==> config.mk <==
export PLATFORM = ihp-sg13g2
export DESIGN_NAME = iobuf_hd_seq_flat
export DESIGN_NICKNAME = d
export VERILOG_FILES = /design/src/rtl/iobuf_hd_seq_if.sv /design/src/rtl/iobuf_hd_seq.sv /design/src/flat_wrapper.sv
export SDC_FILE = /design/constraint.sdc
export NUM_CORES = 1
export LEC_CHECK = 0
export CAP_MARGIN = 15
export CORE_UTILIZATION = 60
export CTS_CLUSTER_DIAMETER = 200
export DETAILED_ROUTE_END_ITERATION = 8
export DONT_BUFFER_PORTS = 1
export GPL_TIMING_DRIVEN = 0
export HOLD_SLACK_MARGIN = 0.08
export PLACE_DENSITY = 0.8
export SYNTH_ARGS = -nofsm -noshare
export SYNTH_HDL_FRONTEND = slang
export SYNTH_SLANG_ARGS = --single-unit
export TNS_END_PERCENT = 1
==> constraint.sdc <==
create_clock -name clk -period 1.3 [get_ports clk]
set_input_delay 0.195 -clock clk [delete_from_list [all_inputs] [get_ports clk]]
set_output_delay 0.195 -clock clk [all_outputs]
set_load 0.02 [all_outputs]
==> src/rtl/iobuf_hd_seq_if.sv <==
// iobuf_hd_seq_if: core handshake and pad-buffer signals of the half-duplex pad sequencer
interface iobuf_hd_seq_if #(parameter int DATA_W = 8);
  logic [DATA_W-1:0] tx_data;
  logic              tx_valid;
  logic              tx_ready;
  logic [DATA_W-1:0] rx_data;
  logic              rx_valid;
  logic              busy;
  logic              pad_i;
  logic              pad_t;
  logic              pad_o;
  modport master (output tx_data, tx_valid, pad_o, input tx_ready, rx_data, rx_valid, busy, pad_i, pad_t);
  modport slave  (input tx_data, tx_valid, pad_o, output tx_ready, rx_data, rx_valid, busy, pad_i, pad_t);
endinterface

==> src/rtl/iobuf_hd_seq.sv <==
// iobuf_hd_seq: drives a word out on a bidirectional pad, turns the bus around and captures the reply word
module iobuf_hd_seq #(
  parameter int DATA_W   = 8,
  parameter int BIT_CYC  = 4,
  parameter int TURN_CYC = 2
) (
  input logic            clk,
  input logic            rst_n,
  iobuf_hd_seq_if.slave  bus
);
  localparam int MX = (BIT_CYC > TURN_CYC) ? ((BIT_CYC > DATA_W) ? BIT_CYC : DATA_W)
                                           : ((TURN_CYC > DATA_W) ? TURN_CYC : DATA_W);
  localparam int CW = $clog2(MX);
  typedef enum logic [2:0] {IDLE, DRIVE, TURN1, RECV, TURN2} state_t;
  state_t            state, state_nx;
  logic [CW-1:0]     cnt, cnt_nx, idx, idx_nx;
  logic [DATA_W-1:0] tx_sr, tx_nx, rx_sr, rx_nx;
  logic              bit_end, turn_end, last_bit, mid;
  assign bus.tx_ready = state == IDLE;
  assign bus.busy     = state != IDLE;
  // next state, counters and shift registers; counters restart on every state change
  always_comb begin
    state_nx = state;
    cnt_nx   = cnt + CW'(1);
    idx_nx   = idx;
    tx_nx    = tx_sr;
    rx_nx    = rx_sr;
    bit_end  = cnt == CW'(BIT_CYC - 1);
    turn_end = cnt == CW'(TURN_CYC - 1);
    last_bit = idx == CW'(DATA_W - 1);
    mid      = cnt == CW'(BIT_CYC / 2);
    case (state)
      IDLE: begin
        cnt_nx = '0;
        idx_nx = '0;
        if (bus.tx_valid) begin
          state_nx = DRIVE;
          tx_nx    = bus.tx_data;
        end
      end
      DRIVE: if (bit_end) begin
        cnt_nx   = '0;
        idx_nx   = last_bit ? '0 : idx + CW'(1);
        tx_nx    = tx_sr << 1;
        state_nx = last_bit ? TURN1 : DRIVE;
      end
      TURN1: if (turn_end) begin
        cnt_nx   = '0;
        state_nx = RECV;
      end
      RECV: begin
        if (mid) rx_nx = DATA_W'({rx_sr, bus.pad_o});
        if (bit_end) begin
          cnt_nx   = '0;
          idx_nx   = last_bit ? '0 : idx + CW'(1);
          state_nx = last_bit ? TURN2 : RECV;
        end
      end
      TURN2: if (turn_end) begin
        cnt_nx   = '0;
        state_nx = IDLE;
      end
      default: state_nx = IDLE;
    endcase
  end
  // state and datapath registers; pad controls are registered from the next state so they never glitch
  always_ff @(posedge clk or negedge rst_n) begin
    if (!rst_n) begin
      state        <= IDLE;
      cnt          <= '0;
      idx          <= '0;
      tx_sr        <= '0;
      rx_sr        <= '0;
      bus.rx_data  <= '0;
      bus.rx_valid <= 1'b0;
      bus.pad_t    <= 1'b1;
      bus.pad_i    <= 1'b1;
    end else begin
      state        <= state_nx;
      cnt          <= cnt_nx;
      idx          <= idx_nx;
      tx_sr        <= tx_nx;
      rx_sr        <= rx_nx;
      bus.rx_valid <= state == RECV && state_nx == TURN2;
      if (state == RECV && state_nx == TURN2) bus.rx_data <= rx_nx;
      bus.pad_t    <= state_nx != DRIVE;
      bus.pad_i    <= state_nx != DRIVE || tx_nx[DATA_W-1];
    end
  end
endmodule
==> src/flat_wrapper.sv <==
// flat-port wrapper written by rule: the top's interface ports become plain ports
module iobuf_hd_seq_flat 
#(
  parameter int DATA_W   = 8,
  parameter int BIT_CYC  = 4,
  parameter int TURN_CYC = 2
)
  (clk, rst_n, bus_tx_data, bus_tx_valid, bus_pad_o, bus_tx_ready, bus_rx_data, bus_rx_valid, bus_busy, bus_pad_i, bus_pad_t);
  iobuf_hd_seq_if #(.DATA_W(DATA_W)) bus_i ();
  input logic clk;
  input logic rst_n;
  input wire logic [$bits(bus_i.tx_data)-1:0] bus_tx_data;
  input wire logic [$bits(bus_i.tx_valid)-1:0] bus_tx_valid;
  input wire logic [$bits(bus_i.pad_o)-1:0] bus_pad_o;
  output wire logic [$bits(bus_i.tx_ready)-1:0] bus_tx_ready;
  output wire logic [$bits(bus_i.rx_data)-1:0] bus_rx_data;
  output wire logic [$bits(bus_i.rx_valid)-1:0] bus_rx_valid;
  output wire logic [$bits(bus_i.busy)-1:0] bus_busy;
  output wire logic [$bits(bus_i.pad_i)-1:0] bus_pad_i;
  output wire logic [$bits(bus_i.pad_t)-1:0] bus_pad_t;
  assign bus_i.tx_data = bus_tx_data;
  assign bus_i.tx_valid = bus_tx_valid;
  assign bus_i.pad_o = bus_pad_o;
  assign bus_tx_ready = bus_i.tx_ready;
  assign bus_rx_data = bus_i.rx_data;
  assign bus_rx_valid = bus_i.rx_valid;
  assign bus_busy = bus_i.busy;
  assign bus_pad_i = bus_i.pad_i;
  assign bus_pad_t = bus_i.pad_t;
  iobuf_hd_seq #(.DATA_W(DATA_W), .BIT_CYC(BIT_CYC), .TURN_CYC(TURN_CYC)) u_core (.clk(clk), .rst_n(rst_n), .bus(bus_i));
endmodule
# [After elaboration in Yosys (flattened, before gate mapping)]
# Index checks and enable logic that the tools add are counted.
[word_totals] reg_bits=36 latch_bits=0 ram_bits=0 rom_bits=0 input_bits=12 word_cells=54 mem_count=0
[op_classes] n_addsub=2 n_mul=0 div_mod_pow=0 n_lt_le_gt_ge=0 eq_ne=13 shifts=0 mux=19 bitwise_logic=0 n_reduce_logical=10
[ops] cell="8-bit two-way mux" n=4
[ops] cell="3-bit two-way mux" n=10
[ops] cell="8-bit one-hot mux with 2 select lines" n=1
[ops] cell="3-bit one-hot mux with 5 select lines" n=1
[ops] cell="3-bit by 2-bit equality test with 1-bit output (second input constant)" n=4
[ops] cell="3-bit equality test (second input constant)" n=3
[ops] cell="3-bit one-hot mux with 3 select lines" n=1
[ops] cell="3-bit by 1-bit adder with 3-bit output (second input constant)" n=2
[ops] cell="3-bit by 1-bit equality test with 1-bit output (second input constant)" n=2
[ops] cell="3-bit one-hot mux with 2 select lines" n=1
[ops] cell="2-bit by 1-bit != test with 1-bit output (second input constant)" n=2
[ops] cell="2-bit nonzero test" n=2
[ops] cell="2-bit OR reduction" n=2
[ops] cell="3-bit zero test" n=1
[ops] cell="3-bit by 1-bit != test with 1-bit output (second input constant)" n=1
[ops] cell="3-bit AND reduction" n=1
[ops] cell="3-bit nonzero test" n=1
[ops] cell="2-bit two-way mux" n=1
[ops] cell="2-bit != test (second input constant)" n=1
[ops] cell="2-bit AND reduction" n=1
[ops] cell="1-bit logical AND" n=1
[ops] cell="1-bit logical OR" n=1

# [Depth between registers and ports, before layout]
# Gate-level depths: netlist of the first run.
[logic_depth] word_depth=6 ltp_mapped=6 depth_no_buf=4

# [Worst setup path after synthesis of the first run]
# Ideal clock, no wire load.
[synth_timing] path_type="reg2reg" startpoint="reg u_core.state[0]" endpoint="reg u_core.rx_sr[1]" setup_time_ns=0.122 t_arrival_ns=1.067 required_ns=1.178 slack_ns=0.111 path_stages_with_launch=7 n_path_buf=2 path_cell_list="dfrbpq_1 > nand2b_1 > buf_4 > nor3_2 > nor2b_2 > buf_8 > mux2_1"
[synth_between] elab_chain_cells=2
[synth_rtl] element="start: declaration" line_no="iobuf_hd_seq.sv:15" rtl="state_t state, state_nx;"
[synth_rtl] element="start signal: assignment" line_no="iobuf_hd_seq.sv:79" rtl="state <= state_nx;"
[synth_rtl] element="3-bit by 2-bit equality test with 1-bit output" line_no="iobuf_hd_seq.sv:32" rtl="case (state)"
[synth_rtl] element="8-bit two-way mux" line_no="iobuf_hd_seq.sv:32"
[synth_rtl] element="net u_core.rx_nx[1]" line_no="iobuf_hd_seq.sv:17" rtl="logic [DATA_W-1:0] tx_sr, tx_nx, rx_sr, rx_nx;"
[synth_rtl] element="end signal: assignment" line_no="iobuf_hd_seq.sv:83" rtl="rx_sr <= rx_nx;"
[synth_rtl] element="end: declaration" line_no="iobuf_hd_seq.sv:17"
# The timed path passes the listed nets, and every way through them passes these cells.
# A chain may end at the register's enable or synchronous reset.

# [Final worst setup path of the first run]
[layout_timing] startpoint="reg u_core.state[0]" endpoint="reg u_core.rx_sr[7]"
# The elaborated chain is that of the path after synthesis.

==> metrics.cfg, run 1 <==
[synth]
ys_seq_area_share_pct=57.9
netlist-cell-type-count=27
synth_seq_cells=36
syn_area_per_cell_um2=20.6
syn_area_um2=3050
synth.net_count=160
ys_warn_count=1
syn_inst=148

[floorplan]
die_y_um=106
well_tap_count=0
fp.dieArea_um2=11300
num_io_pins=25
die_w_um=106
start_util_pct=63.5
core_area_um2=4800
placementRows=18

[clocking]
htreeDepth=3
clkLatencyLatePin_ns=0.22
cts.sinks=36
cts_tree=built
root_buffer=buf_4
path_clk_slew_ns=0.04
cts_buffer_depth=2
cts_buffers=9

[cells_and_area]
drive_gt1_share_pct=13.3
layout_common_cells=dfrbpq_1 (34), mux2_1 (25), nand2_1 (13), buf_4 (12)
antenna_cells=0
multiInputGateArea_um2=1160
area.growth.synth_to_final_pct=10.4
register_area_um2=1770
final_common_cell=dfrbpq_1
nNetsFinal=183
n_fill_cell=203

[sta]
fin_ws_ns=0.0759
drv_fanout=1
min_period_ns=1.22
fmax_mhz=817
hold_viol_final=0
setup_viol=0
drv_slew=0
timing.final.crit_share_pct=94.2
fin_tns_setup_ns=0
slew_headroom_pct=82.8
worstMarginPinSlew_ns=0.431
fin_worst_skew_ns=0.00715
rsz0062_at_grt=false

[routing]
dr_total_vias=1132
wl_metal3_um=1980
wl_metal2_um=2500
firstDrtPassIters=4
drt_wl_total_um=4630
wl_metal4_um=157
vias_per_cell=6.54
drc=0
antenna_left=0
highest_layer=Metal4
avgRoutedWirePerCell_um=26.8
drtIter0Drc=58

[status]
run_status=finished, violations left
violations=fanout limit

[grt]
grt_first_pass_wirelength_um=7390
antenna_found_initial=0
overflow=0
grt_max_degree=33
grt_pass1_vias=1209
grt_use_total_pct=6.16

[critical_path]
crit_type=flop to flop
crit_family=buffers and inverters
reg2reg_from=u_core.state[0]$_DFF_PN0_
worst-r2r-cell-count=7
r2r_slack_ns=0.08
r2r_end=u_core.rx_sr[7]$_DFF_PN0_
critPathCaptureType=flop
crit_buf_inv=3
cp_data_arrival_time_ns=1.32
path_cells=nand2b_1, buf_4, nor3_2, buf_4, nor2b_2, buf_8, mux2_1
crit_top_cell=buf_4
crit_fanout=8
cp.required_ns=1.40
critical-path-max-stage-delay_ns=0.23
cp-start-kind=flop
cp.depth=7
cpMaxStageDelayCell=dfrbpq_2

[hold_path]
min_to=u_core.rx_sr[0]$_DFF_PN0_
hold-path-cell-count=1
worstHoldStart=bus_pad_o
hp-class=input port to flop

[power_and_ir_drop]
p_per_area_nw_per_um2=1030
p_leak_nw=114
switching_share_pct=24.4
p_total_mw=3.45
pwr-share-seq_pct=60.3
p_int_mw=2.61
clockPowerShare_pct=15.0
comb_power_share_pct=24.7
peakVddDrop_mv=8.35
switchingPower_uw=843

[placed_design]
gp_congestion=0.463
dp_hpwl_um=3180
io_buffers=0
dp_slack_ns=-0.111

[flow_run]
maxCapViolations=0

[logic make-up (layout without fill, tap and decap cells)]
group	Yosys count	count (layout)	share of synthesized area, %
multiplexers	25	25	14.9
XOR/XNOR	4	4	1.91
AND/OR/NAND/NOR	55	55	17.1
AO/OA/AOI/OAI	13	13	4.28
flip-flops	36	36	57.9
buffers and inverters	15	40	3.93
[area by class of cell]
| class | instances | share of cell area, % |
|---|---|---|
| Timing Repair Buffer | 13 | 4.91 |
| Clock inverter | 4 | 0.648 |
| Clock buffer | 9 | 3.89 |
| Sequential cell | 36 | 52.6 |
| Buffer | 6 | 2.05 |
| Inverter | 8 | 1.35 |
| Multi-Input combinational cell | 97 | 34.6 |
[power by group through the flow]
stage	clock [mW]	sequential, mW	combinational, mW
after floorplan	0	2.05	0.669
after global placement	0	2.08	0.757
after detailed placement	0	2.10	0.802
after CTS	0.527	2.08	0.824
after global routing	0.568	2.11	0.939
final	0.518	2.08	0.853
[worst max path at each step]
stage,startpoint,to
final,u_core.state[0]$_DFF_PN0_,u_core.rx_sr[7]$_DFF_PN0_
after global routing,u_core.state[2]$_DFF_PN0_,u_core.bus.pad_i$_DFF_PN1_
after CTS,u_core.state[0]$_DFF_PN0_,u_core.bus.rx_data[6]$_DFFE_PN0P_
after detailed placement,u_core.state[0]$_DFF_PN0_,u_core.bus.rx_data[3]$_DFFE_PN0P_
after global placement,u_core.state[0]$_DFF_PN0_,u_core.rx_sr[0]$_DFF_PN0_
after floorplan,u_core.state[0]$_DFF_PN0_,u_core.rx_sr[1]$_DFF_PN0_
[state kept, by name, indices dropped and copies added, names as in the netlist]
| register | count |
|---|---|
| u_core.bus.pad_i | 1 |
| u_core.cnt | 3 |
| u_core.tx_sr | 8 |
| u_core.rx_sr | 8 |
| u_core.idx | 3 |
| u_core.bus.rx_valid | 1 |
| u_core.bus.pad_t | 1 |
| u_core.bus.rx_data | 8 |
| u_core.state | 3 |
[cell usage after synthesis]
cell type  number  area (µm²)
or4_1           1        14.5
and2_1          1        9.07
buf_4           1        14.5
nor2_1          9        65.3
nor3_1          6        54.4
o21ai_1         4        36.3
nor2b_2         1        12.7
xnor2_1         3        43.5
and3_1          2        25.4
or2_1           1        9.07
buf_1           4        29.0
nand2_1        13        94.3
a21oi_1         2        18.1
buf_2           1        9.07
nor2b_1         2        18.1
dfrbpq_1       36        1760
buf_8           1        23.6
inv_1           8        43.5
nand2b_1        2        18.1
nand3_1        11        99.8
xor2_1          1        14.5
nor3_2          2        32.7
nor4_2          2        43.5
nand3b_1        1        12.7
mux2_1         25         454
a22oi_1         7        75.9
nor4_1          1        10.9
[routing by layer]
metal	track usage (%)	vias up
Metal2	15.9	509
Metal3	9.50	32
Metal4	0	0
Metal1	-	591
Metal5	0	-
[stage by stage]
stage | instances | cell area [µm²] | util, % | hold WS (ns)
after detailed placement | 153 | 3080 | 64.2 | 0.285
after global routing | 173 | 3360 | 70.0 | 0.0879
after global placement | 148 | 3050 | 63.5 | 0.280
after floorplan | 148 | 3050 | - | 0.267
final | 173 | 3360 | 70.0 | 0.106
after CTS | 168 | 3270 | 68.1 | 0.0834
[timing repair]
item | 4_1_cts | 5_1_grt
resized for setup | 3 | 5
pin swaps | 1 | 2
endpoints found under the setup margin | 16 | 17
hold buffers | 1 | 5
endpoints found under the hold margin | 5 | 3
setup buffers | 1 | 1
No activity file was read; power rests on OpenSTA's default activity.
==> run 2: changes to the inputs <==
- SETUP_SLACK_MARGIN: not set -> 0.3
==> run 2 against run 1 <==
  * The run still ends with fanout limit unresolved
  * Clock-buffer cell count is 3 higher
  * Sequential share of layout area is 1.3 points lower
  * Non-clock buffer count is 5 higher
  * Combinational power rose by 8.0%
  * Wire length down 0.80%
  * Highest routed layer unchanged
  * Sequential power about the same
  * Flip-flop and latch count is the same
==> metrics.cfg, run 2 (synthesis results as in run 1) <==
[status]
run_status=finished, violations left  ; unchanged
violations=fanout limit  ; unchanged

[floorplan]
die_w_um=106  ; unchanged
core_area_um2=4800  ; unchanged
start_util_pct=63.5  ; unchanged
die_y_um=106  ; unchanged
placementRows=18  ; unchanged
fp.dieArea_um2=11300  ; unchanged
num_io_pins=25  ; unchanged
well_tap_count=0  ; unchanged

[placed_design]
gp_congestion=0.464  ; was 0.463
placed_area_um2=3080  ; about the same
io_buffers=0  ; unchanged
dp_hpwl_um=3140  ; was 3180 µm

[sta]
fin_worst_skew_ns=0.00572  ; was 0.00715 ns
fmax_mhz=874  ; was 817 MHz
setup_viol=0  ; unchanged
hold_viol_final=0  ; unchanged
timing.final.crit_share_pct=88.0  ; was 94.2%
slew_headroom_pct=73.7  ; was 82.8%
drv_fanout=1  ; unchanged
drv_slew=0  ; unchanged
rsz0062_at_grt=true  ; was false
worstMarginPinSlew_ns=0.660  ; was 0.431 ns
min_period_ns=1.14  ; was 1.22 ns

[critical_path]
cp_data_arrival_time_ns=1.24  ; was 1.32 ns
critPathCaptureType=flop  ; unchanged
cp-start-kind=flop  ; unchanged
crit_fanout=8  ; unchanged
cp.required_ns=1.40  ; about the same
crit_type=flop to flop  ; unchanged

[clocking]
cts_tree=built  ; unchanged
cts.sinks=36  ; unchanged
root_buffer=buf_4  ; unchanged
cts_buffers=9  ; unchanged
htreeDepth=3  ; unchanged
clkLatencyLatePin_ns=0.22  ; about the same
path_clk_slew_ns=0.04  ; about the same
cts_buffer_depth=2  ; unchanged

[cells_and_area]
finalInstanceArea_um2=3450  ; was 3360 µm²
antenna_cells=0  ; unchanged
area.growth.synth_to_final_pct=13.4  ; was 10.4%
n_fill_cell=202  ; was 203
drive_gt1_share_pct=15.5  ; was 13.3%
final_common_cell=dfrbpq_1  ; unchanged
layout_common_cells=dfrbpq_1 (31), mux2_1 (25), buf_1 (15), nand2_1 (12)  ; was dfrbpq_1 (34), mux2_1 (25), nand2_1 (13), buf_4 (12)
postLayoutCoreUtil_pct=72.0  ; was 70.0%
nNetsFinal=188  ; was 183
top_regs=u_core.bus.rx_data (8), u_core.rx_sr (8), u_core.tx_sr (8)  ; unchanged

[routing]
wl_metal3_um=1930  ; was 1980 µm
avgRoutedWirePerCell_um=25.4  ; was 26.8 µm
firstDrtPassIters=4  ; unchanged
wl_metal2_um=2580  ; was 2500 µm
vias_per_cell=6.29  ; was 6.54
wl_metal4_um=93  ; was 157 µm
dr_total_vias=1138  ; was 1132
drt_wl_total_um=4600  ; was 4630 µm
antenna_left=0  ; unchanged
drc=0  ; unchanged
drtIter0Drc=78  ; was 58

[flow_run]
maxCapViolations=0  ; unchanged

[grt]
grt_pass1_vias=1191  ; was 1209
overflow=0  ; unchanged
antenna_found_initial=0  ; unchanged
grt_max_degree=33  ; unchanged
grt_first_pass_wirelength_um=7420  ; was 7390 µm
grt_use_total_pct=6.16  ; unchanged

[power_and_ir_drop]
p_per_area_nw_per_um2=1030  ; about the same
p_leak_nw=108  ; was 114 nW
peakVddDrop_mv=18.7  ; was 8.35 mV

[hold_path]
hp-class=input port to flop  ; unchanged

## run 2: cell types whose count changed in the layout (fill, tap and decap cells not counted)
cell | previous run | this run
buf_1 | 7 | 15
buf_8 | 1 | 4
buf_4 | 12 | 10
dfrbpq_2 | 2 | 5
nand2_1 | 13 | 12
dlygate4sd3_1 | 6 | 5
dfrbpq_1 | 34 | 31
nand2_2 | 0 | 1
## run 2: area by class of cell
cell class | instances | area (µm²) | share of cell area (%)
inverter | 8 | 45.4 | 1.31
buffer | 7 | 92.5 | 2.68
sequential | 36 | 1770 | 51.3
clock inverter | 4 | 21.8 | 0.630
timing repair buffer | 17 | 203 | 5.88
clock buffer | 12 | 152 | 4.41
multi-input combinational | 97 | 1170 | 33.8
## run 2: metal layers
metal	GRT usage [%]	vias to the layer above	part of all wire, %
Metal5	0	-	0
Metal3	8.97	18	42
Metal2	16.3	512	56
Metal4	0.305	0	2.0
Metal1	-	608	-
## run 2: critical path, stage by stage, from the launching register on
cell and delay, ns:
dfrbpq_1 0.19, buf_1 0.10, buf_1 0.15, or4_1 0.22, buf_1 0.14, nand3_1 0.09
and3_1 0.13
## run 2: worst paths after layout
| check | start | to | slack (ns) | depth (start not counted) |
|---|---|---|---|---|
| setup / recovery | u_core.state[1]$_DFF_PN0_ | u_core.bus.pad_i$_DFF_PN1_ | 0.16 | 6 |
| hold / removal | bus_pad_o | u_core.rx_sr[0]$_DFF_PN0_ | 0.11 | 1 |
| setup reg to reg | u_core.state[1]$_DFF_PN0_ | u_core.bus.pad_i$_DFF_PN1_ | 0.16 | 6 |
| hold reg to reg | u_core.tx_sr[4]$_DFFE_PN0P_ | u_core.tx_sr[4]$_DFFE_PN0P_ | 0.30 | 2 |
| max in group asynchronous | rst_n | u_core.rx_sr[6]$_DFF_PN0_ | 0.22 | 1 |
| min in group asynchronous | rst_n | u_core.cnt[0]$_DFF_PN0_ | 0.44 | 1 |
## run 2: stage by stage
step | hold slack, ns | total power [mW] | worst slack (ns) | instances | TNS [ns]
3_5_place_dp | 0.283 | 2.90 | -0.0789 | 153 | -0.852
5_1_grt | 0.0878 | 3.71 | 0.0416 | 181 | 0
4_1_cts | 0.0860 | 3.53 | 0.155 | 178 | 0
2_1_floorplan | 0.267 | 2.72 | 0.125 | 148 | 0
6_report | 0.108 | 3.54 | 0.156 | 181 | 0
3_3_place_gp | 0.280 | 2.84 | -0.0204 | 148 | -0.133
## run 2: what timing repair did
action | CTS | global route
setup endpoints to repair | 28 | 36
gates resized for setup | 15 | 0
pin swaps | 10 | 0
endpoints found under the hold margin | 5 | 7
setup buffers | 7 | 0
hold buffers | 2 | 3
## run 2: report_power, final
group | switching (mW) | internal, mW
clock | 0.262 | 0.289
sequential | 0.147 | 1.92
combinational | 0.456 | 0.465
==> run 3: changes to the inputs <==
- clock period: 1.3 -> 1.1 ns (I/O delays scaled with it)
==> run 3 against run 2 <==
  * The flow finishes with violations (setup timing)
  * Total power grew 21%
  * Sequential share of layout area shrank 1.7 points
  * Register-to-register slack got worse by 0.25 ns
  * Die area did not move
  * Non-clock buffer count is 6 higher
  * Critical endpoint unchanged
  * Highest routed layer unchanged
==> metrics.cfg, run 3 (synthesis results as in run 1) <==
[power_and_ir_drop]
pwr-share-seq_pct=57.1  ; was 58.5%
p_per_area_nw_per_um2=1200  ; was 1030 nW/µm²
clockPowerShare_pct=15.2  ; was 15.5%
p_leak_nw=103  ; was 108 nW
switching_share_pct=24.7  ; was 24.4%
comb_power_share_pct=27.6  ; was 26.0%
p_int_mw=3.23  ; was 2.68 mW
switchingPower_mw=1.06  ; was 864 µW
p_total_mw=4.29  ; was 3.54 mW
peakVddDrop_mv=11.2  ; was 18.7 mV

[sta]
timing.final.crit_share_pct=108  ; was 88.0%
drv_fanout=0  ; was 1
hold_viol_final=0  ; unchanged
worstMarginPinSlew_ns=0.397  ; was 0.660 ns
fin_tns_setup_ns=-1.12  ; was 0 ns
min_period_ns=1.19  ; was 1.14 ns
fmax_mhz=839  ; was 874 MHz
whs_ns=0.0448  ; was 0.108 ns
rsz0062_at_grt=true  ; unchanged
fin_worst_skew_ns=0.00598  ; was 0.00572 ns
drv_slew=0  ; unchanged
fin_ws_ns=-0.0918  ; was 0.156 ns
setup_viol=22  ; was 0
slew_headroom_pct=84.2  ; was 73.7%

[routing]
drt_wl_total_um=4900  ; was 4600 µm
wl_metal3_um=2000  ; was 1930 µm
drtIter0Drc=129  ; was 78
highest_layer=Metal4  ; unchanged
wl_metal4_um=212  ; was 93 µm
dr_total_vias=1211  ; was 1138
antenna_left=0  ; unchanged
vias_per_cell=6.48  ; was 6.29
wl_metal2_um=2690  ; was 2580 µm
avgRoutedWirePerCell_um=26.2  ; was 25.4 µm
firstDrtPassIters=4  ; unchanged
drc=0  ; unchanged

[clocking]
cts_buffers=9  ; unchanged
root_buffer=buf_4  ; unchanged
clkLatencyLatePin_ns=0.22  ; about the same
cts_tree=built  ; unchanged
cts.sinks=36  ; unchanged
cts_buffer_depth=2  ; unchanged
path_clk_slew_ns=0.04  ; about the same
htreeDepth=3  ; unchanged

[floorplan]
well_tap_count=0  ; unchanged
die_w_um=106  ; unchanged
start_util_pct=63.5  ; unchanged
die_y_um=106  ; unchanged
placementRows=18  ; unchanged
fp.dieArea_um2=11300  ; unchanged
num_io_pins=25  ; unchanged
core_area_um2=4800  ; unchanged

[cells_and_area]
area.growth.synth_to_final_pct=17.2  ; was 13.4%
top_regs=u_core.bus.rx_data (8), u_core.rx_sr (8), u_core.tx_sr (8)  ; unchanged
postLayoutCoreUtil_pct=74.4  ; was 72.0%
antenna_cells=0  ; unchanged
nNetsFinal=194  ; was 188
layout_common_cells=dfrbpq_1 (31), mux2_1 (25), buf_1 (14), nand2_1 (12)  ; was dfrbpq_1 (31), mux2_1 (25), buf_1 (15), nand2_1 (12)
final_common_cell=dfrbpq_1  ; unchanged
drive_gt1_share_pct=19.8  ; was 15.5%

[critical_path]
crit_type=flop to flop  ; unchanged
critPathCaptureType=flop  ; unchanged
cp_data_arrival_time_ns=1.30  ; was 1.24 ns
r2r_slack_ns=-0.09  ; was 0.16 ns
crit_fanout=7  ; was 8
cp.required_ns=1.21  ; was 1.40 ns
cp-start-kind=flop  ; unchanged

[grt]
grt_max_degree=37  ; was 33
antenna_found_initial=0  ; unchanged
grt_pass1_vias=1210  ; was 1191
overflow=0  ; unchanged
grt_first_pass_wirelength_um=7570  ; was 7420 µm
grt_use_total_pct=6.28  ; was 6.16%

[hold_path]
hp-class=input port to asynchronous set/reset pin  ; was input port to flop

[placed_design]
gp_congestion=0.464  ; unchanged
dp_slack_ns=-0.279  ; was -0.0789 ns
io_buffers=0  ; unchanged
dp_hpwl_um=3140  ; unchanged

[status]
violations=setup timing  ; was fanout limit
run_status=finished, violations left  ; unchanged

[flow_run]
maxCapViolations=0  ; unchanged

## run 3: cell count changes in the layout (fill, tap and decap cells not counted), sizes merged
cell	previous run	this run
buf	31	36
dlygate4sd3	5	6
## run 3: metrics by stage
| step | instances | area (µm²) |
|---|---|---|
| 2_1_floorplan | 148 | 3050 |
| 3_3_place_gp | 148 | 3050 |
| 3_5_place_dp | 153 | 3080 |
| 4_1_cts | 179 | 3450 |
| 6_report | 187 | 3570 |
| 5_1_grt | 187 | 3570 |
## run 3: per-layer routing
metal | track usage (%) | vias to the layer above
Metal1 | - | 621
Metal2 | 17.0 | 546
Metal3 | 9.07 | 44
Metal4 | 0 | 0
Metal5 | 0 | -
## run 3: worst max-delay path, stage by stage (launching register included)
cell      delay (ns)
dfrbpq_2        0.19
nand2b_1        0.11
buf_8           0.10
buf_1           0.09
nor4_2          0.32
a22oi_1         0.16
and3_1          0.11
## run 3: power by group through the flow
stage          Combinational (mW)  Clock (mW)  Sequential [mW]
2_1_floorplan               0.790           0             2.43
3_3_place_gp                0.893           0             2.46
3_5_place_dp                0.950           0             2.48
4_1_cts                      1.08       0.660             2.45
5_1_grt                      1.30       0.719             2.48
6_report                     1.19       0.655             2.45
## run 3: final timing paths
path | start | to | cells past startpoint
setup / recovery | u_core.cnt[2]$_DFF_PN0_ | u_core.bus.pad_i$_DFF_PN1_ | 6
hold / removal | rst_n | u_core.tx_sr[2]$_DFFE_PN0P_ | 0
setup reg to reg | u_core.cnt[2]$_DFF_PN0_ | u_core.bus.pad_i$_DFF_PN1_ | 6
hold reg to reg | u_core.tx_sr[5]$_DFFE_PN0P_ | u_core.tx_sr[5]$_DFFE_PN0P_ | 2
max in group asynchronous | rst_n | u_core.bus.rx_data[6]$_DFFE_PN0P_ | 0
min in group clk | bus_tx_data[6] | u_core.tx_sr[6]$_DFFE_PN0P_ | 2
## run 3: what timing repair did
action / in CTS / in global routing
hold endpoints to repair: 39 / 39
setup buffers: 7 / 5
gates resized for setup: 23 / 6
pin swaps: 11 / 8
setup endpoints to repair: 37 / 37
hold buffers: 3 / 3
## run 3: layout make-up
cell class	instances	area, µm²
sequential	36	1770
timing repair buffer	23	283
clock inverter	4	21.8
fill	194	1230
clock buffer	12	152
buffer	7	111
inverter	8	45.4
multi-input combinational	97	1180
